Note: the PDK is modified. The flow below ran on IHP SG13G2 with a modified .lib file, in which the cells' delays, pin capacitances and power were randomly rescaled. The results are therefore not those of the original IHP SG13G2. The other PDK files (.lef, .gds, wire RC) are unchanged.

File: src/rtl/burst_line_adapter.sv
`default_nettype none
// ============================================================================
// Module   : burst_line_adapter
// Brief    : Cacheline (LINE_W) <-> BEATS x BURST_W pmem burst adapter, one
//            transaction in flight. Optional watchdog via `BLA_TIMEOUT_EN.
// Revision : 1.0 - initial release
// ============================================================================
module burst_line_adapter #(
  parameter int LINE_W  = 256,
  parameter int BURST_W = 64,
  parameter int ADDR_W  = 32,
  parameter int TO_CYC  = 1024
) (
  input  logic               clk,
  input  logic               rst,
  input  logic [LINE_W-1:0]  line_i,
  input  logic [ADDR_W-1:0]  address_i,
  input  logic               read_i,
  input  logic               write_i,
  output logic [LINE_W-1:0]  line_o,
  output logic               resp_o,
  input  logic [BURST_W-1:0] burst_i,
  input  logic               resp_i,
  output logic [BURST_W-1:0] burst_o,
  output logic [ADDR_W-1:0]  address_o,
  output logic               read_o,
  output logic               write_o,
  output logic               err_o
);

  localparam int c_BEATS = LINE_W / BURST_W;
  localparam int c_CNT_W = (c_BEATS > 1) ? $clog2(c_BEATS) : 1;
  localparam int c_OFF_W = $clog2(LINE_W / 8);
  localparam logic [c_CNT_W-1:0] c_LAST_BEAT = c_CNT_W'(c_BEATS - 1);
  localparam logic [31:0] c_TO_LIM = 32'(TO_CYC);

  typedef enum logic [1:0] {
    IDLE = 2'd0,
    RD   = 2'd1,
    WR   = 2'd2,
    DONE = 2'd3
  } state_t;

  state_t              r_state;
  logic [c_CNT_W-1:0]  r_cnt;
  logic [LINE_W-1:0]   r_buf;
  logic [ADDR_W-1:0]   r_addr;
  logic                r_read;
  logic                r_write;
  logic                r_resp;
  logic                w_last;
  logic                w_abort;
  logic [ADDR_W-1:0]   w_addr_aligned;
  logic                w_unused;

  assign w_addr_aligned = {address_i[ADDR_W-1:c_OFF_W], {c_OFF_W{1'b0}}};
  assign w_last         = resp_i && (r_cnt == c_LAST_BEAT);
  assign w_unused       = ^{address_i[c_OFF_W-1:0], c_TO_LIM};

`ifdef BLA_TIMEOUT_EN
  localparam int c_TO_W = $clog2(TO_CYC + 1);

  logic [c_TO_W-1:0] r_to_cnt;
  logic              r_err;

  // Abort on the TO_CYC-th consecutive beat-less cycle of RD/WR.
  assign w_abort = !resp_i && (32'(r_to_cnt) == (c_TO_LIM - 32'd1));

  always_ff @(posedge clk or negedge rst) begin
    if (!rst) begin
      r_to_cnt <= '0;
      r_err    <= 1'b0;
    end else begin
      r_err <= (r_state == RD || r_state == WR) && w_abort;
      if ((r_state == RD || r_state == WR) && !resp_i && !w_abort)
        r_to_cnt <= r_to_cnt + c_TO_W'(1);
      else
        r_to_cnt <= '0;
    end
  end

  assign err_o = r_err;
`else
  assign w_abort = 1'b0;
  assign err_o   = 1'b0;
`endif

  always_ff @(posedge clk or negedge rst) begin
    if (!rst) begin
      r_state <= IDLE;
      r_cnt   <= '0;
      r_buf   <= '0;
      r_addr  <= '0;
      r_read  <= 1'b0;
      r_write <= 1'b0;
      r_resp  <= 1'b0;
    end else begin
      r_resp <= 1'b0;
      case (r_state)
        IDLE: begin
          r_cnt <= '0;
          // Writeback takes priority; a concurrent fill is picked up after resp_o.
          if (write_i) begin
            r_buf   <= line_i;
            r_addr  <= w_addr_aligned;
            r_write <= 1'b1;
            r_state <= WR;
          end else if (read_i) begin
            r_addr  <= w_addr_aligned;
            r_read  <= 1'b1;
            r_state <= RD;
          end
        end
        RD: begin
          if (resp_i) begin
            r_buf[int'(r_cnt)*BURST_W +: BURST_W] <= burst_i;
            r_cnt <= r_cnt + c_CNT_W'(1);
          end
          if (w_last || w_abort) begin
            r_read  <= 1'b0;
            r_addr  <= '0;
            r_resp  <= 1'b1;
            r_state <= DONE;
          end
        end
        WR: begin
          if (resp_i)
            r_cnt <= r_cnt + c_CNT_W'(1);
          if (w_last || w_abort) begin
            r_write <= 1'b0;
            r_addr  <= '0;
            r_resp  <= 1'b1;
            r_state <= DONE;
          end
        end
        DONE: begin
          r_cnt   <= '0;
          r_state <= IDLE;
        end
        default: r_state <= IDLE;
      endcase
    end
  end

  assign read_o    = r_read;
  assign write_o   = r_write;
  assign address_o = r_addr;
  assign resp_o    = r_resp;
  assign line_o    = r_resp ? r_buf : '0;
  assign burst_o   = (r_state == WR) ? r_buf[int'(r_cnt)*BURST_W +: BURST_W] : '0;

endmodule
`default_nettype wire

File: config.mk
export PLATFORM = ihp-sg13g2
export DESIGN_NAME = burst_line_adapter
export DESIGN_NICKNAME = d
export VERILOG_FILES = /design/src/rtl/burst_line_adapter.sv
export SDC_FILE = /design/constraint.sdc
export NUM_CORES = 1
export LEC_CHECK = 0
export ABC_CLOCK_PERIOD_IN_PS = 1900
export BUFFER_PORTS_ARGS = -buffer_cell sg13g2_buf_2
export CORE_MARGIN = 20
export CORE_UTILIZATION = 50
export CTS_BUF_LIST = sg13g2_buf_8
export CTS_CLUSTER_DIAMETER = 40
export CTS_CLUSTER_SIZE = 5
export DETAILED_ROUTE_END_ITERATION = 6
export GPL_ROUTABILITY_DRIVEN = 0
export LIB_FILES = /design/modified/sg13g2_stdcell_typ_1p20V_25C.lib
export PLACE_DENSITY = 0.81
export SYNTH_ARGS = -nofsm -noshare
export SYNTH_HDL_FRONTEND = slang
export SYNTH_SLANG_ARGS = --single-unit
export TNS_END_PERCENT = 30
File: constraint.sdc
create_clock -name clk -period 1.9 [get_ports clk]
set_clock_uncertainty 0.1 [all_clocks]
set_input_delay 0.095 -clock clk [delete_from_list [all_inputs] [get_ports clk]]
set_output_delay 0.095 -clock clk [all_outputs]
set_load 0.01 [all_outputs]
File: ihp-sg13g2_excerpts/config.mk
# From ihp-sg13g2/config.mk (excerpt)
# A value set with ?= is a default, which the design's own settings replace.
export DONT_USE_CELLS += \
sg13g2_lgcp_1 \
sg13g2_sighold \
sg13g2_slgcp_1 \
sg13g2_dfrbp_2
export MIN_ROUTING_LAYER    ?= Metal2
export MAX_ROUTING_LAYER    ?= Metal5
File: ihp-sg13g2_excerpts/tech.lef
# From ihp-sg13g2/lef/sg13g2_tech.lef (excerpt)
LAYER Metal2
  TYPE ROUTING ;
  DIRECTION VERTICAL ;
  PITCH 0.48 ;
  WIDTH 0.20 ;
END Metal2
LAYER Metal3
  TYPE ROUTING ;
  DIRECTION HORIZONTAL ;
  PITCH 0.42 ;
  WIDTH 0.20 ;
END Metal3
LAYER Metal4
  TYPE ROUTING ;
  DIRECTION VERTICAL ;
  PITCH 0.48 ;
  WIDTH 0.20 ;
END Metal4
LAYER Metal5
  TYPE ROUTING ;
  DIRECTION HORIZONTAL ;
  PITCH 0.42 ;
  WIDTH 0.20 ;
END Metal5
# From ihp-sg13g2/lef/sg13g2_stdcell.lef (excerpt)
SITE CoreSite
  CLASS CORE ;
  SIZE 0.48 BY 3.78 ;
END CoreSite
File: ihp-sg13g2_excerpts/setRC.tcl
# From ihp-sg13g2/setRC.tcl (excerpt)
# Resistance in kohm and capacitance in pF, per um of wire. Final timing uses extracted values instead.
set_layer_rc -layer Metal2 -resistance 2.53519E-03 -capacitance 1.69121E-04
set_layer_rc -layer Metal3 -resistance 1.54329E-03 -capacitance 1.82832E-04
set_layer_rc -layer Metal4 -resistance 6.31424E-04 -capacitance 1.66454E-04
set_layer_rc -layer Metal5 -resistance 6.84051E-04 -capacitance 8.57431E-05
set_wire_rc -signal -resistance 2.07259E-03 -capacitance 1.73072E-04
set_wire_rc -clock -resistance 2.48603E-03 -capacitance 1.44812E-04
File: ihp-sg13g2_excerpts/modified/cells.lib
/* modified .lib (not the original values) */
/* Excerpt of the modified library that the flow read. Cells: for some kinds of gate, the type with
   the most instances after synthesis of the first run. It also covers part of the worst setup path
   after synthesis of the first run. Some of that path's arcs have their delay table, with only the
   index points near the path's slews and loads. Where several tables fit an arc's edges, the
   slowest sets its delay; tables that set no delay on this path are left out. Further tables are
   examples, with their first few index points only. Other cells, attributes and tables are omitted.
   */
/* /design/modified/sg13g2_stdcell_typ_1p20V_25C.lib (modified) */
library (sg13g2_stdcell_typ_1p20V_25C) {
  delay_model : table_lookup;
  capacitive_load_unit (1,pf);
  leakage_power_unit : "1pW";
  time_unit : "1ns";
  voltage_unit : "1V";
  nom_voltage : 1.2;
  power_lut_template (POWER_7x7ds1) {
    variable_1 : input_transition_time;
    variable_2 : total_output_net_capacitance;
  }
  lu_table_template (TIMING_DELAY_7x7ds1) {
    variable_1 : input_net_transition;
    variable_2 : total_output_net_capacitance;
  }
  power_lut_template (passive_POWER_7x1ds1) {
    variable_1 : input_transition_time;
  }
  cell (sg13g2_a21oi_1) {
    area : 9.072;
    cell_leakage_power : 66.3967;
    pin (Y) {
      direction : "output";
      function : "!((A1*A2)+B1)";
    }
    pin (A1) {
      direction : "input";
      capacitance : 0.00259197;
      rise_capacitance : 0.00256789;
      fall_capacitance : 0.00261605;
    }
    pin (A2) {
      direction : "input";
      capacitance : 0.00262256;
      rise_capacitance : 0.00266241;
      fall_capacitance : 0.00258272;
    }
    pin (B1) {
      direction : "input";
      capacitance : 0.00247533;
      rise_capacitance : 0.00253597;
      fall_capacitance : 0.0024147;
    }
  }
  cell (sg13g2_a221oi_1) {
    area : 14.5152;
    pin (Y) {
      direction : "output";
      function : "!((A1*A2)+(B1*B2)+C1)";
      timing () {
        related_pin : "A1";
        timing_sense : negative_unate;
        timing_type : combinational;
        when : "(A2 * B1 * !B2 * !C1)";
        cell_rise (TIMING_DELAY_7x7ds1) {
          index_1 ("0.0186, 0.0966");
          index_2 ("0.001, 0.0234, 0.039");
          values ( \
            "0.170864, 0.49176, 0.711874", \
            "0.216219, 0.54048, 0.761141" \
          );
        }
      }
    }
    pin (A1) {
      direction : "input";
      capacitance : 0.00255123;
      rise_capacitance : 0.00252947;
      fall_capacitance : 0.00257299;
    }
    pin (A2) {
      direction : "input";
      capacitance : 0.00258212;
      rise_capacitance : 0.00262365;
      fall_capacitance : 0.0025406;
    }
    pin (B1) {
      direction : "input";
      capacitance : 0.0025151;
      rise_capacitance : 0.00250794;
      fall_capacitance : 0.00252225;
    }
    pin (B2) {
      direction : "input";
      capacitance : 0.00259771;
      rise_capacitance : 0.00265331;
      fall_capacitance : 0.00254211;
    }
    pin (C1) {
      direction : "input";
      capacitance : 0.00245607;
      rise_capacitance : 0.0025227;
      fall_capacitance : 0.00238945;
    }
  }
  cell (sg13g2_and2_1) {
    area : 9.072;
    cell_leakage_power : 78.4377;
    pin (X) {
      direction : "output";
      function : "(A*B)";
      timing () {
        related_pin : "A";
        timing_sense : positive_unate;
        timing_type : combinational;
        cell_rise (TIMING_DELAY_7x7ds1) {
          index_1 ("0.0186, 0.0966, 0.174");
          index_2 ("0.001, 0.0234, 0.039");
          values ( \
            "0.0855238, 0.174256, 0.230633", \
            "0.127048, 0.217036, 0.273315", \
            "0.154298, 0.245352, 0.301922" \
          );
        }
      }
      internal_power () {
        related_pin : "B";
        rise_power (POWER_7x7ds1) {
          index_1 ("0.0186, 0.0966, 0.174");
          index_2 ("0.001, 0.0234, 0.039");
          values ( \
            "0.00929715, 0.00977599, 0.00977879", \
            "0.00900383, 0.00943248, 0.00954709", \
            "0.00895039, 0.00930771, 0.00934907" \
          );
        }
      }
    }
    pin (A) {
      direction : "input";
      capacitance : 0.00266969;
      rise_capacitance : 0.00267159;
      fall_capacitance : 0.00266778;
    }
    pin (B) {
      direction : "input";
      capacitance : 0.00266293;
      rise_capacitance : 0.00271897;
      fall_capacitance : 0.00260688;
    }
  }
  cell (sg13g2_buf_2) {
    area : 9.072;
    cell_leakage_power : 110.742;
    pin (X) {
      direction : "output";
      function : "A";
    }
    pin (A) {
      direction : "input";
      capacitance : 0.00277642;
      rise_capacitance : 0.00282278;
      fall_capacitance : 0.00273005;
    }
  }
  cell (sg13g2_buf_4) {
    area : 14.5152;
    pin (X) {
      direction : "output";
      function : "A";
      timing () {
        related_pin : "A";
        timing_sense : positive_unate;
        timing_type : combinational;
        cell_fall (TIMING_DELAY_7x7ds1) {
          index_1 ("0.0186, 0.0966, 0.174");
          index_2 ("0.001, 0.0936, 0.156");
          values ( \
            "0.0899202, 0.18237, 0.233365", \
            "0.143777, 0.237679, 0.2889", \
            "0.179316, 0.276222, 0.327397" \
          );
        }
      }
    }
    pin (A) {
      direction : "input";
      capacitance : 0.00392428;
      rise_capacitance : 0.00409075;
      fall_capacitance : 0.00375782;
    }
  }
  cell (sg13g2_dfrbpq_1) {
    area : 48.9888;
    cell_leakage_power : 311.415;
    pin (Q) {
      direction : "output";
      function : "IQ";
      timing () {
        related_pin : "CLK";
        timing_sense : non_unate;
        timing_type : rising_edge;
        cell_rise (TIMING_DELAY_7x7ds1) {
          index_1 ("0.0186, 0.0966, 0.174");
          index_2 ("0.001, 0.0234");
          values ( \
            "0.207895, 0.294669", \
            "0.257864, 0.345404", \
            "0.292004, 0.379383" \
          );
        }
      }
    }
    pin (CLK) {
      direction : "input";
      capacitance : 0.00210496;
      rise_capacitance : 0.00225671;
      fall_capacitance : 0.00192791;
      internal_power () {
        rise_power (passive_POWER_7x1ds1) {
          index_1 ("0.0186, 0.0966, 0.174");
          values ( \
            "0.0176749, 0.0170568, 0.017099" \
          );
        }
      }
    }
    pin (D) {
      direction : "input";
      capacitance : 0.00107891;
      rise_capacitance : 0.00107124;
      fall_capacitance : 0.00108659;
    }
    pin (RESET_B) {
      direction : "input";
      capacitance : 0.00386586;
      rise_capacitance : 0.00387341;
      fall_capacitance : 0.00385957;
    }
    ff (IQ,IQN) {
      clear : "RESET_B'";
      clocked_on : "CLK";
      next_state : "D";
    }
  }
  cell (sg13g2_inv_1) {
    area : 5.4432;
    cell_leakage_power : 45.9923;
    pin (Y) {
      direction : "output";
      function : "!(A)";
      timing () {
        related_pin : "A";
        timing_sense : negative_unate;
        timing_type : combinational;
        cell_rise (TIMING_DELAY_7x7ds1) {
          index_1 ("0.0186, 0.0966, 0.174");
          index_2 ("0.001, 0.0234");
          values ( \
            "0.0273511, 0.112913", \
            "0.0529784, 0.169414", \
            "0.0657809, 0.21417" \
          );
        }
      }
    }
    pin (A) {
      direction : "input";
      capacitance : 0.00235131;
      rise_capacitance : 0.00239374;
      fall_capacitance : 0.00230888;
    }
  }
  cell (sg13g2_mux2_1) {
    area : 18.144;
    cell_leakage_power : 98.5356;
    pin (X) {
      direction : "output";
      function : "(!S*A0)+(S*A1)";
      timing () {
        related_pin : "A0";
        timing_sense : positive_unate;
        timing_type : combinational;
        cell_rise (TIMING_DELAY_7x7ds1) {
          index_1 ("0.0186, 0.0966");
          index_2 ("0.001, 0.0234, 0.039");
          values ( \
            "0.074652, 0.141382, 0.183326", \
            "0.108209, 0.175254, 0.217289" \
          );
        }
      }
      internal_power () {
        related_pin : "S";
        rise_power (POWER_7x7ds1) {
          index_1 ("0.0186, 0.0966");
          index_2 ("0.001, 0.0234");
          values ( \
            "0.0129798, 0.013524", \
            "0.0128492, 0.0133658" \
          );
        }
      }
    }
    pin (A0) {
      direction : "input";
      capacitance : 0.00261372;
      rise_capacitance : 0.00265363;
      fall_capacitance : 0.0025738;
    }
    pin (A1) {
      direction : "input";
      capacitance : 0.00271153;
      rise_capacitance : 0.00275129;
      fall_capacitance : 0.00267178;
    }
    pin (S) {
      direction : "input";
      capacitance : 0.00474729;
      rise_capacitance : 0.00479079;
      fall_capacitance : 0.00470379;
    }
  }
  cell (sg13g2_nand2_1) {
    area : 7.2576;
    cell_leakage_power : 38.9979;
    pin (Y) {
      direction : "output";
      function : "!(A*B)";
    }
    pin (A) {
      direction : "input";
      capacitance : 0.00251076;
      rise_capacitance : 0.00254705;
      fall_capacitance : 0.00247447;
    }
    pin (B) {
      direction : "input";
      capacitance : 0.00259096;
      rise_capacitance : 0.00269355;
      fall_capacitance : 0.00248837;
    }
  }
  cell (sg13g2_nand3_1) {
    area : 9.072;
    pin (Y) {
      direction : "output";
      function : "!(A*B*C)";
      timing () {
        related_pin : "B";
        timing_sense : negative_unate;
        timing_type : combinational;
        cell_fall (TIMING_DELAY_7x7ds1) {
          index_1 ("0.0186, 0.0966, 0.174");
          index_2 ("0.001, 0.0234, 0.039");
          values ( \
            "0.0517154, 0.182984, 0.273195", \
            "0.0769219, 0.216373, 0.307039", \
            "0.0935438, 0.246973, 0.339222" \
          );
        }
      }
    }
    pin (A) {
      direction : "input";
      capacitance : 0.0025054;
      rise_capacitance : 0.00253669;
      fall_capacitance : 0.00247411;
    }
    pin (B) {
      direction : "input";
      capacitance : 0.00261826;
      rise_capacitance : 0.00270997;
      fall_capacitance : 0.00252654;
    }
    pin (C) {
      direction : "input";
      capacitance : 0.00259188;
      rise_capacitance : 0.00269722;
      fall_capacitance : 0.00248654;
    }
  }
  cell (sg13g2_nor2b_1) {
    area : 9.072;
    cell_leakage_power : 56.0109;
    pin (Y) {
      direction : "output";
      function : "!(A+!B_N)";
    }
    pin (A) {
      direction : "input";
      capacitance : 0.00239725;
      rise_capacitance : 0.00245785;
      fall_capacitance : 0.00233666;
    }
    pin (B_N) {
      direction : "input";
      capacitance : 0.00185806;
      rise_capacitance : 0.00188283;
      fall_capacitance : 0.00183331;
    }
  }
  cell (sg13g2_nor2b_2) {
    area : 12.7008;
    pin (Y) {
      direction : "output";
      function : "!(A+!B_N)";
      timing () {
        related_pin : "A";
        timing_sense : negative_unate;
        timing_type : combinational;
        cell_fall (TIMING_DELAY_7x7ds1) {
          index_1 ("0.0186, 0.0966");
          index_2 ("0.001, 0.0468, 0.078");
          values ( \
            "0.0190496, 0.0724013, 0.106676", \
            "0.0373307, 0.116291, 0.153355" \
          );
        }
      }
    }
    pin (A) {
      direction : "input";
      capacitance : 0.00465075;
      rise_capacitance : 0.00477894;
      fall_capacitance : 0.00452257;
    }
    pin (B_N) {
      direction : "input";
      capacitance : 0.00219799;
      rise_capacitance : 0.00223452;
      fall_capacitance : 0.00216145;
    }
  }
  cell (sg13g2_o21ai_1) {
    area : 9.072;
    cell_leakage_power : 68.3856;
    pin (Y) {
      direction : "output";
      function : "!((A1+A2)*B1)";
      timing () {
        related_pin : "A1";
        timing_sense : negative_unate;
        timing_type : combinational;
        cell_rise (TIMING_DELAY_7x7ds1) {
          index_1 ("0.0186, 0.0966");
          index_2 ("0.001, 0.0234, 0.039");
          values ( \
            "0.0721888, 0.241517, 0.357463", \
            "0.102976, 0.276515, 0.392766" \
          );
        }
      }
    }
    pin (A1) {
      direction : "input";
      capacitance : 0.00320297;
      rise_capacitance : 0.00329097;
      fall_capacitance : 0.00311497;
    }
    pin (A2) {
      direction : "input";
      capacitance : 0.00317357;
      rise_capacitance : 0.00335116;
      fall_capacitance : 0.00299598;
    }
    pin (B1) {
      direction : "input";
      capacitance : 0.00304915;
      rise_capacitance : 0.00313464;
      fall_capacitance : 0.00296366;
    }
  }
  cell (sg13g2_tielo) {
    area : 7.2576;
    cell_leakage_power : 27.1886;
    pin (L_LO) {
      direction : "output";
      function : "0";
    }
  }
  cell (sg13g2_xor2_1) {
    area : 14.5152;
    cell_leakage_power : 129.372;
    pin (X) {
      direction : "output";
      function : "(A^B)";
      timing () {
        related_pin : "A";
        timing_sense : non_unate;
        timing_type : combinational;
        cell_rise (TIMING_DELAY_7x7ds1) {
          index_1 ("0.0186, 0.0966, 0.174");
          index_2 ("0.001, 0.0234");
          values ( \
            "0.0557899, 0.181134", \
            "0.0829726, 0.212579", \
            "0.0996075, 0.239048" \
          );
        }
      }
    }
    pin (A) {
      direction : "input";
      capacitance : 0.00540055;
      rise_capacitance : 0.00546483;
      fall_capacitance : 0.00533627;
    }
    pin (B) {
      direction : "input";
      capacitance : 0.00482747;
      rise_capacitance : 0.00490376;
      fall_capacitance : 0.00475118;
    }
  }
}
Results with the modified .lib:
# After elaboration in Yosys (flattened, before gate mapping)
# Index checks and enable logic that the tools add are counted.
# classes
addsub,2
n_eq_ne,13
shift,3
mux,24
n_reduce_logical,12
# op_table
operator,count
$mux W256,3
$pmux W256 S2,1
$bwmux W256,1
$shift A64 B33 Y256 const A,1
$shiftx A256 B9 Y64,1
$shiftx A64 B33 Y256,1
$mux W32,3
$mux W64,1
$pmux W32 S2,1
$neg A8 Y33,1
$ne A2 B2 Y1 const B,6
$reduce_and A3 Y1,3
$mux W2,4
$eq A2 B2 Y1 const B,3
$mux W1,6
$pmux W2 S3,1
$reduce_bool A2 Y1,3
$ne A2 B1 Y1 const B,2
$pmux W1 S2,2
$pmux W2 S2,1
$reduce_and A4 Y1,1
$reduce_or A2 Y1,2
$ne A3 B3 Y1 const B,1
$add A2 B1 Y2 const B,1
4 further kinds,4
# totals
reg_bits,295
input_bits,357
output_inout_bits,356
wordCells,61

# Longest topological paths before layout
# Gate-level depths: netlist of the first run.
# logic_depth
word_depth,5
mapped_depth,8
depth_no_buf,4

# Worst setup path after synthesis of the first run
# Ideal clock, no wire load.
# synth_timing
path_type,flip-flop to flip-flop
start,register r_cnt[1]
end,register r_addr[11] (netlist: address_o[11])
setup_ps,164
arrival_ps,1410
t_required_ps,1636
path_slack_ps,225
stages_incl_launch_ff,9
n_path_buf,4
synth_period_minus_slack_ps,1675
cell_sequence,dfrbpq_1 > buf_8 > nand3_1 > buf_4 > a221oi_1 > buf_8 > buf_16 > nor2b_2 > a21o_1
# synth_between
elab_chain_cells,4
# synth_lines
element,line,source
"start, declared",45,logic [c_CNT_W-1:0] r_cnt;
"start signal, assigned",117,r_cnt <= r_cnt + c_CNT_W'(1);
"start signal, assigned",128,r_cnt <= r_cnt + c_CNT_W'(1);
$eq A2 B2 Y1,57,assign w_last = resp_i && (r_cnt == c_LAST_BEAT);
$logic_and A1 B1 Y1,57,
$ne A2 B1 Y1 (no line),-,
$reduce_and A3 Y1 (no line),-,
"end signal, assigned",105,r_addr <= w_addr_aligned;
"end signal, assigned",109,r_addr <= w_addr_aligned;
"end, declared",47,logic [ADDR_W-1:0] r_addr;
# No other way between the ends.
# A chain may end at the register's enable or synchronous reset.

# Worst setup path after layout of the first run
# layout_timing
start,register r_state[0]
end,register r_buf[4]
# layout_between
elab_chain_cells,3
word_cells_on_any_way,7
cone_classes,eq/ne (3); mux (1); reduce/logical (3)
# layout_lines
element,line,source
"start, declared",44,state_t r_state;
"start signal, assigned",90,r_state <= IDLE;
"start signal, assigned",107,r_state <= WR;
"start signal, assigned",111,r_state <= RD;
$eq A2 B1 Y1 or $logic_not A2 Y1 (tied branches),99,case (r_state)
$ne A2 B2 Y1 (no line) or $reduce_bool A2 Y1 (tied branches),-,
$reduce_and A3 Y1 (no line),-,
"end signal, assigned",104,r_buf <= line_i;
"end signal, assigned by index",116,r_buf[int'(r_cnt)*BURST_W +: BURST_W] <= burst_i;
"end, declared",46,logic [LINE_W-1:0] r_buf;
# Parallel ways exist; a longest one is shown, timed or not.

# The excerpt's cells in the synthesized netlist of the first run
# synth_cell_usage
cell,count,area_um2
dfrbpq_1,290,14206.8
and2_1,259,2349.6
o21ai_1,200,1814.4
nand2_1,197,1429.7
mux2_1,192,3483.6
nor2b_1,75,680.4
buf_2,72,653.2
a21oi_1,67,607.8
inv_1,65,353.8
buf_4,26,377.4
nor2b_2,21,266.7
nand3_1,4,36.3
xor2_1,2,29.0
a221oi_1,1,14.5
tielo,1,7.3
other types (14),299,4796.7
total,1771,31107.3

# Slew, load and delay along the worst setup path after synthesis of the first run
# Ideal clock, no wire load.
# synth_path_start
path_type,flip-flop to flip-flop
launch_clk_at_ns,0.0000
# synth_path_arcs
cell,arc,edges,input_slew_ns,load_cap_pF,cell_delay_ns
dfrbpq_1,CLK->Q,rise->rise,0.0000,0.0092,0.2278
buf_8,A->X,rise->rise,0.0648,0.0242,0.1259
nand3_1,B->Y,rise->fall,0.0398,0.0038,0.0750
buf_4,A->X,fall->fall,0.0577,0.0162,0.1322
a221oi_1,A1->Y,fall->rise,0.0414,0.0092,0.3024
buf_8,A->X,rise->rise,0.2941,0.0540,0.2424
buf_16,A->X,rise->rise,0.0734,0.0478,0.1322
nor2b_2,A->Y,rise->fall,0.0406,0.0022,0.0258
a21o_1,B1->X,fall->fall,0.0215,0.0011,0.1466
# synth_path_end
arrival_ns,1.4104
t_required_ns,1.6358
path_slack_ns,0.2254

Results with the modified .lib:
==> impl_metrics.yaml, run 1 <==
grt:
  grt_max_degree: 17
  grt_pass1_vias: 20700
  grt_pass1_wl_mm: 182
  grt_usage: 0.193
  antenna_found_initial: 0
  overflow: 0
cells_and_area:
  nFillCells: 1821
  nNetsFinal: 3473
  final_common_cell: "buf_2"
  drive_gt1_frac: 0.361
  fin_cells: 3154
  multi_input_area_um2: 15100
  num_antenna_cells: 0
  final_cell_mix: "buf_2, dlygate4sd3_1, dfrbpq_1"
  final-seq-area_um2: 14200
  area_delta_synth_final_pct: 60.5
timing:
  worstMarginPinSlew_ns: 0.377
  drv_fanout: 1
  slew_headroom: 0.850
  setup_viol: 238
  max_freq_ghz: 0.486
  setup_ws_ns: -0.160
  whs_ns: 0.0405
  rsz0062_at_grt: "yes"
  period_needed_ns: 2.06
  maxSlewViolCount: 0
  hold_viol: 0
  min_period_over_period: 1.08
place:
  post-place-ws_ns: -0.160
  dp_cells: 2655
  place.detailed.hpwl_mm: 83.5
  portBuffers: 701
logic_synthesis:
  avgSynthCellArea_um2: 17.6
  seq_area_frac_synth: 0.457
  yosysTopAreaCellShare: 0.457
  ys_warn_count: 1
  syn_area_um2: 31100
  synth_area_leaders: "dfrbpq_1, mux2_1, mux4_1"
  synth_cells: 1771
  synth.distinct_cells: 29
  synth_top_area_cell: "dfrbpq_1"
  ys_ff_latch: 290
floorplan:
  fp.dieArea_um2: 83800
  rows: 65
  die_w_um: 289
  die_h_um: 289
  n_tap_cell: 0
  ios: 713
  start_util: 0.508
  coreArea_um2: 61200
detailed_routing:
  routed_wl_mm: 140
  wl_metal2_mm: 64.6
  antenna_left: 0
  drtIter0Drc: 2996
  first_pass_iters: 7
  routedWlPerCell_um: 44.3
  wl_metal4_mm: 24.4
  wl_metal3_mm: 50.0
  num_vias: 22500
  drcViolationCount: 16
  viasPerCell: 7.15
critical_path:
  critical_path.max_fanout: 8
  crit_type: "flop to flop"
  cp_top_family: "buffers and inverters"
  cpPeakStageDelay_ns: 0.36
  cp.required_ns: 2.16
  path_cells: "buf_1 -> buf_8 -> nand2b_2 -> a21oi_1 -> buf_8 -> buf_1 -> mux2_1"
  cp_slowest_cell: "a21oi_1"
  arrival_ns: 2.32
  reg2reg_slack_ns: -0.16
  critPathCaptureType: "flop"
  crit_path_start_kind: "flop"
  crit_buf_inv: 4
cts:
  htree_levels: 4
  cts_tree: "done"
  clockBufferDepth: 3
  cts_buffers: 85
  root_buffer: "buf_8"
  clk_pin_slew_ns: 0.04
  clkSinkCount: 290
  clk_latency_ns: 0.54
run_status:
  violations: "DRC, fanout limit, setup timing"
  status: "complete, but fails checks"
run:
  drv_cap: 0
worst_hold_path:
  min_path_type: "primary input to asynchronous set/reset pin"
power_and_ir_drop:
  power_leakage_nw: 735
  peakVddDrop_uv: 16100
  cellPowerDensity_nw_per_um2: 874
area by class of cell:
class	count	share of cell area
Timing Repair Buffer	1417	0.355
Sequential cell	290	0.285
Multi-Input combinational cell	1251	0.302
Clock buffer	97	0.0458
Inverter	65	0.00709
Tie cell	6	0.000872
Clock inverter	28	0.00360
per-stage QoR:
step	utilization	TNS [ns]	total power [mW]	cell area [µm²]
after global placement	0.638	-0.109	32.6	39100
after global routing	0.816	-46.53	44.5	49900
after CTS	0.787	-7.30	40.7	48100
final	0.816	-14.90	43.6	49900
after detailed placement	0.639	-1.60	33.0	39100
after floorplan	-	0	28.6	31100
layer usage:
| metal | part of all wire | GRT usage |
|---|---|---|
| Metal2 | 0.46 | 0.492 |
| Metal3 | 0.36 | 0.254 |
| Metal4 | 0.17 | 0.0593 |
| Metal5 | 0.0055 | 0.000285 |
registers in the layout, indices dropped and copies added, names as in the netlist:
register / cells
address_o: 27
resp_o: 1
r_state: 2
r_buf: 256
r_cnt: 2
write_o: 1
read_o: 1
report_power, final:
group          switching [mW]  internal (mW)  total, mW
combinational            5.32           10.1       15.4
clock                    2.07           4.40       6.47
sequential               2.19           19.6       21.8
logic make-up (layout without fill, tap and decap cells):
group,Yosys count,count (layout),synth area share
muxes,256,256,0.190
and+or+nand+nor,632,632,0.172
AOI/OAI and AO/OA,360,360,0.112
buffers and inverters,229,1607,0.0676
xor gates and xnor gates,3,3,0.00140
DFF,290,290,0.457
other,1,6,0.000233
final timing paths:
path / to / cells past startpoint / from
worst max register to register: r_buf[4] / 7 / r_state[0]
min in group clk: address_o[11] / 3 / address_i[11]
worst min register to register: r_buf[178] / 1 / r_buf[178]
worst min-delay path: r_buf[120] / 2 / rst
worst max-delay path: r_buf[4] / 7 / r_state[0]
max in group asynchronous: r_buf[22] / 5 / rst
cell usage after synthesis:
master / count
and2_1: 259
a221oi_1: 1
nor2b_1: 75
a21oi_2: 1
and3_1: 1
dfrbpq_1: 290
xor2_1: 2
a21oi_1: 67
buf_1: 54
a21o_1: 27
buf_8: 10
buf_16: 2
mux2_1: 192
nand4_1: 1
nor2b_2: 21
nand3b_1: 1
tielo: 1
inv_1: 65
o21ai_1: 200
xnor2_1: 1
nand2b_1: 3
nand2_1: 197
nor2_1: 69
mux4_1: 64
nor3_1: 1
nand3_1: 4
buf_2: 72
a22oi_1: 64
buf_4: 26
repair_timing:
| action | in CTS | in global routing |
|---|---|---|
| hold buffers | 351 | 0 |
| gates cloned | 0 | 0 |
| setup buffers | 7 | 16 |
| hold endpoints to repair | 290 | 0 |
| endpoints found under the setup margin | 306 | 519 |
| gates resized for setup | 132 | 224 |
| pin swaps | 1 | 67 |
Power figures use the tool's default switching activity.
==> inputs of run 2 (changes only) <==
--- a/config.mk
+++ b/config.mk
@@ -15,7 +15,7 @@
 export DETAILED_ROUTE_END_ITERATION = 6
 export GPL_ROUTABILITY_DRIVEN = 0
 export LIB_FILES = /design/modified/sg13g2_stdcell_typ_1p20V_25C.lib
-export PLACE_DENSITY = 0.81
+export PLACE_DENSITY = 0.9
 export SYNTH_ARGS = -nofsm -noshare
 export SYNTH_HDL_FRONTEND = slang
 export SYNTH_SLANG_ARGS = --single-unit
Results with the modified .lib:
==> impl_metrics.yaml, run 2 (same netlist as run 1, synthesis figures left out) <==
floorplan:
  start_util: 0.508
  die_w_um: 289
  rows: 65
  ios: 713
  fp.dieArea_um2: 83800
  die_h_um: 289
  coreArea_um2: 61200
  n_tap_cell: 0
timing:
  whs_ns: 0.203
  hold_viol: 0
  rsz0062_at_grt: "yes"
  maxSlewViolCount: 0
  setup_ws_ns: -0.0603
  slew_headroom: 0.854
  drv_fanout: 1
  max_freq_ghz: 0.510
  setup_viol: 48
  min_period_over_period: 1.03
  period_needed_ns: 1.96
  worstMarginPinSlew_ns: 0.365
cells_and_area:
  nNetsFinal: 3470
  fin_cells: 3149
  top_register: "r_buf"
  final_cell_mix: "buf_2, dlygate4sd3_1, dfrbpq_1"
  nFillCells: 1721
  drive_gt1_frac: 0.353
  largest_reg_flops: 256
  area_delta_synth_final_pct: 59.8
  final_common_cell: "buf_2"
grt:
  overflow: 0
  grt_pass1_wl_mm: 191
  grt_pass1_vias: 21200
  grt_max_degree: 17
  grt_usage: 0.205
  antenna_found_initial: 1
power_and_ir_drop:
  power_leakage_nw: 751
  cellPowerDensity_nw_per_um2: 892
  peakVddDrop_uv: 18400
detailed_routing:
  first_pass_iters: 5
  drtIter0Drc: 3258
  num_vias: 23500
  antenna_left: 0
  viasPerCell: 7.45
  wl_metal3_mm: 52.6
  routedWlPerCell_um: 47.2
  wl_metal2_mm: 64.9
  drcViolationCount: 0
  wl_metal4_mm: 30.0
  routed_wl_mm: 149
critical_path:
  crit_type: "flop to output port"
  cpPeakStageDelay_ns: 0.27
  cp.required_ns: 1.70
  crit_path_start_kind: "flop"
  critPathCaptureType: "output port"
  arrival_ns: 1.77
  path_cells: "buf_8 -> nand2b_2 -> buf_8 -> buf_16 -> buf_16 -> nor2b_2 -> buf_2"
  critical_path.max_fanout: 8
  cp_slowest_cell: "dfrbpq_2"
cts:
  root_buffer: "buf_8"
  clk_latency_ns: 0.51
  cts_tree: "done"
  htree_levels: 4
  clk_pin_slew_ns: 0.04
  clockBufferDepth: 3
  clkSinkCount: 290
  cts_buffers: 85
worst_hold_path:
  min_path_type: "primary input to asynchronous set/reset pin"
run_status:
  violations: "fanout limit, setup timing"
  status: "complete, but fails checks"
place:
  post-place-ws_ns: -0.0639
  dp_cells: 2657
  portBuffers: 701
  place.detailed.hpwl_mm: 85.7
run:
  drv_cap: 0
-- run 2: where the power goes --
part | internal, mW | switching, mW
clock network | 4.40 | 2.16
registers | 19.6 | 2.27
logic | 10.2 | 5.75
total | 34.2 | 10.2
-- run 2: worst max-delay path: cells and delay by family, from the launching register on --
kind	cells	cell delay [ns]
buf+inv	5	0.74
flops	1	0.27
simple gates	2	0.25
-- run 2: layout make-up --
class                      count  area (µm²)  area share
clock buffer                  97        2290      0.0460
clock inverter                25         160     0.00321
antenna                        1        5.44    0.000110
tie                            6        43.5    0.000876
timing repair buffer        1414       17600       0.355
multi-input combinational   1251       15000       0.302
inverter                      65         354     0.00712
sequential                   290       14200       0.286
-- run 2: metrics by stage --
step,instance area (µm²),TNS (ns),utilization,power [mW]
6_report,49700,-1.14,0.812,44.3
5_1_grt,49700,-7.86,0.812,44.9
4_1_cts,48100,-2.12,0.787,40.7
3_5_place_dp,39100,-0.432,0.639,33.0
3_3_place_gp,39100,0,0.639,32.6
2_1_floorplan,31100,0,-,28.6
-- run 2: worst paths after layout --
kind	start	end	slack [ns]	depth (start not counted)
worst max-delay path	r_state[0]	burst_o[14]	-0.06	7
worst min-delay path	rst	r_buf[15]	0.20	2
worst max register to register	r_state[1]	address_o[23]	-0.05	8
worst min register to register	r_buf[56]	r_buf[56]	0.32	1
max in group asynchronous	rst	r_buf[32]	0.84	3
min in group clk	address_i[13]	address_o[13]	0.30	3
-- run 2: what timing repair did --
action,in CTS,in global routing
resized for setup,128,214
endpoints found under the hold margin,290,0
pin swaps,1,18
setup buffers,10,9
hold buffers,350,0
cloned,0,0
setup endpoints to repair,251,457
-- run 2: layer usage --
metal / track usage / part of all wire / vias to the layer above
Metal1: - / - / 9069
Metal2: 0.523 / 0.44 / 11100
Metal3: 0.266 / 0.35 / 3079
Metal4: 0.0639 / 0.20 / 206
Metal5: 0 / 0.0072 / -
==> inputs of run 3 (changes only) <==
--- a/config.mk
+++ b/config.mk
@@ -7,6 +7,7 @@
 export LEC_CHECK = 0
 export ABC_CLOCK_PERIOD_IN_PS = 1900
 export BUFFER_PORTS_ARGS = -buffer_cell sg13g2_buf_2
+export CORE_ASPECT_RATIO = 1.75
 export CORE_MARGIN = 20
 export CORE_UTILIZATION = 50
 export CTS_BUF_LIST = sg13g2_buf_8
Results with the modified .lib:
==> impl_metrics.yaml, run 3 (same netlist as run 1, synthesis figures left out) <==
cts:
  cts_tree: "done"
  clk_latency_ns: 0.53
  clk_pin_slew_ns: 0.05
  root_buffer: "buf_8"
  clkSinkCount: 290
  cts_buffers: 79
  htree_levels: 4
  clockBufferDepth: 3
cells_and_area:
  drive_gt1_frac: 0.356
  final_area_um2: 49300
  top_register: "r_buf"
  largest_reg_flops: 256
  final_common_cell: "buf_2"
  area_delta_synth_final_pct: 58.4
  final_cell_mix: "buf_2, dlygate4sd3_1, dfrbpq_1"
  nNetsFinal: 3476
  num_antenna_cells: 0
  finish.utilization: 0.805
grt:
  grt_max_degree: 17
  antenna_found_initial: 0
  grt_pass1_wl_mm: 196
  grt_usage: 0.212
  grt_pass1_vias: 21800
  overflow: 0
floorplan:
  die_w_um: 229
  rows: 86
  coreArea_um2: 61200
  ios: 713
  n_tap_cell: 0
  die_h_um: 370
  fp.dieArea_um2: 84600
  start_util: 0.509
detailed_routing:
  viasPerCell: 7.62
  drtIter0Drc: 3440
  first_pass_iters: 6
  wl_metal3_mm: 58.6
  wl_metal4_mm: 32.1
  wl_metal2_mm: 62.0
  antenna_left: 0
  routedWlPerCell_um: 49.2
  routed_wl_mm: 154
  drcViolationCount: 0
  num_vias: 23800
  top_layer: "Metal5"
critical_path:
  crit_path_start_kind: "flop"
  crit_buf_inv: 3
  cp.required_ns: 2.15
  critical_path.max_fanout: 6
  cp_slowest_cell: "a221oi_1"
  cp_top_family: "buffers and inverters"
  path_cells: "buf_1 -> nand3_1 -> a221oi_1 -> buf_4 -> buf_8 -> nor2b_2 -> a21o_1"
  cpPeakStageDelay_ns: 0.38
  crit_type: "flop to flop"
  critPathCaptureType: "flop"
  arrival_ns: 2.40
timing:
  hold_viol: 0
  worstMarginPinSlew_ns: 0.399
  maxSlewViolCount: 0
  setup_ws_ns: -0.248
  setup_viol: 148
  rsz0062_at_grt: "yes"
  period_needed_ns: 2.15
  max_freq_ghz: 0.466
  slew_headroom: 0.841
  min_period_over_period: 1.13
  drv_fanout: 1
  whs_ns: 0.311
place:
  placed_area_um2: 39200
  place.detailed.hpwl_mm: 82.9
  portBuffers: 701
  post-place-ws_ns: -0.0823
power_and_ir_drop:
  p_total_mw: 42.8
  peakVddDrop_uv: 17300
  power_leakage_nw: 758
  cellPowerDensity_nw_per_um2: 869
worst_hold_path:
  min_path_type: "flop to flop"
run_status:
  violations: "fanout limit, setup timing"
  status: "complete, but fails checks"
run:
  drv_cap: 0
[run 3: layout make-up]
class	count	area (µm²)
Clock buffer	81	1910
Clock inverter	9	61.7
Fill cell	1707	11900
Inverter	65	354
Multi-Input combinational cell	1251	15100
Sequential cell	290	14200
Tie cell	6	43.5
Timing Repair Buffer	1426	17600
[run 3: stage by stage]
step | setup TNS (ns) | instances
after floorplan | 0 | 1776
after CTS | -4.95 | 3109
after global routing | -43.29 | 3128
after global placement | -0.0197 | 2658
after detailed placement | -1.33 | 2659
final | -8.44 | 3128
[run 3: repair_timing]
| item | in CTS | in global routing |
|---|---|---|
| hold buffers | 351 | 1 |
| cloned | 0 | 0 |
| gates resized for setup | 106 | 238 |
| endpoints found under the hold margin | 290 | 2 |
| setup buffers | 9 | 18 |
| pin swaps | 1 | 26 |
| endpoints found under the setup margin | 279 | 532 |
[run 3: power breakdown]
group	internal, mW	switching, mW
Combinational	9.44	5.87
Clock	3.66	2.05
Sequential	19.6	2.25
[run 3: worst paths after layout]
check	depth (start not counted)	slack, ns	start	to
min in group asynchronous	4	0.61	rst	r_buf[253]
worst min register to register	1	0.31	r_buf[172]	r_buf[172]
worst max-delay path	7	-0.25	r_cnt[1]	address_o[10]
worst min-delay path	1	0.31	r_buf[172]	r_buf[172]
max in group asynchronous	5	0.31	rst	address_o[20]
worst max register to register	7	-0.25	r_cnt[1]	address_o[10]
[run 3: layer usage]
metal / GRT usage / vias up
Metal1: - / 9056
Metal2: 0.514 / 11300
Metal3: 0.282 / 3294
Metal4: 0.0837 / 177
Metal5: 0.000704 / -
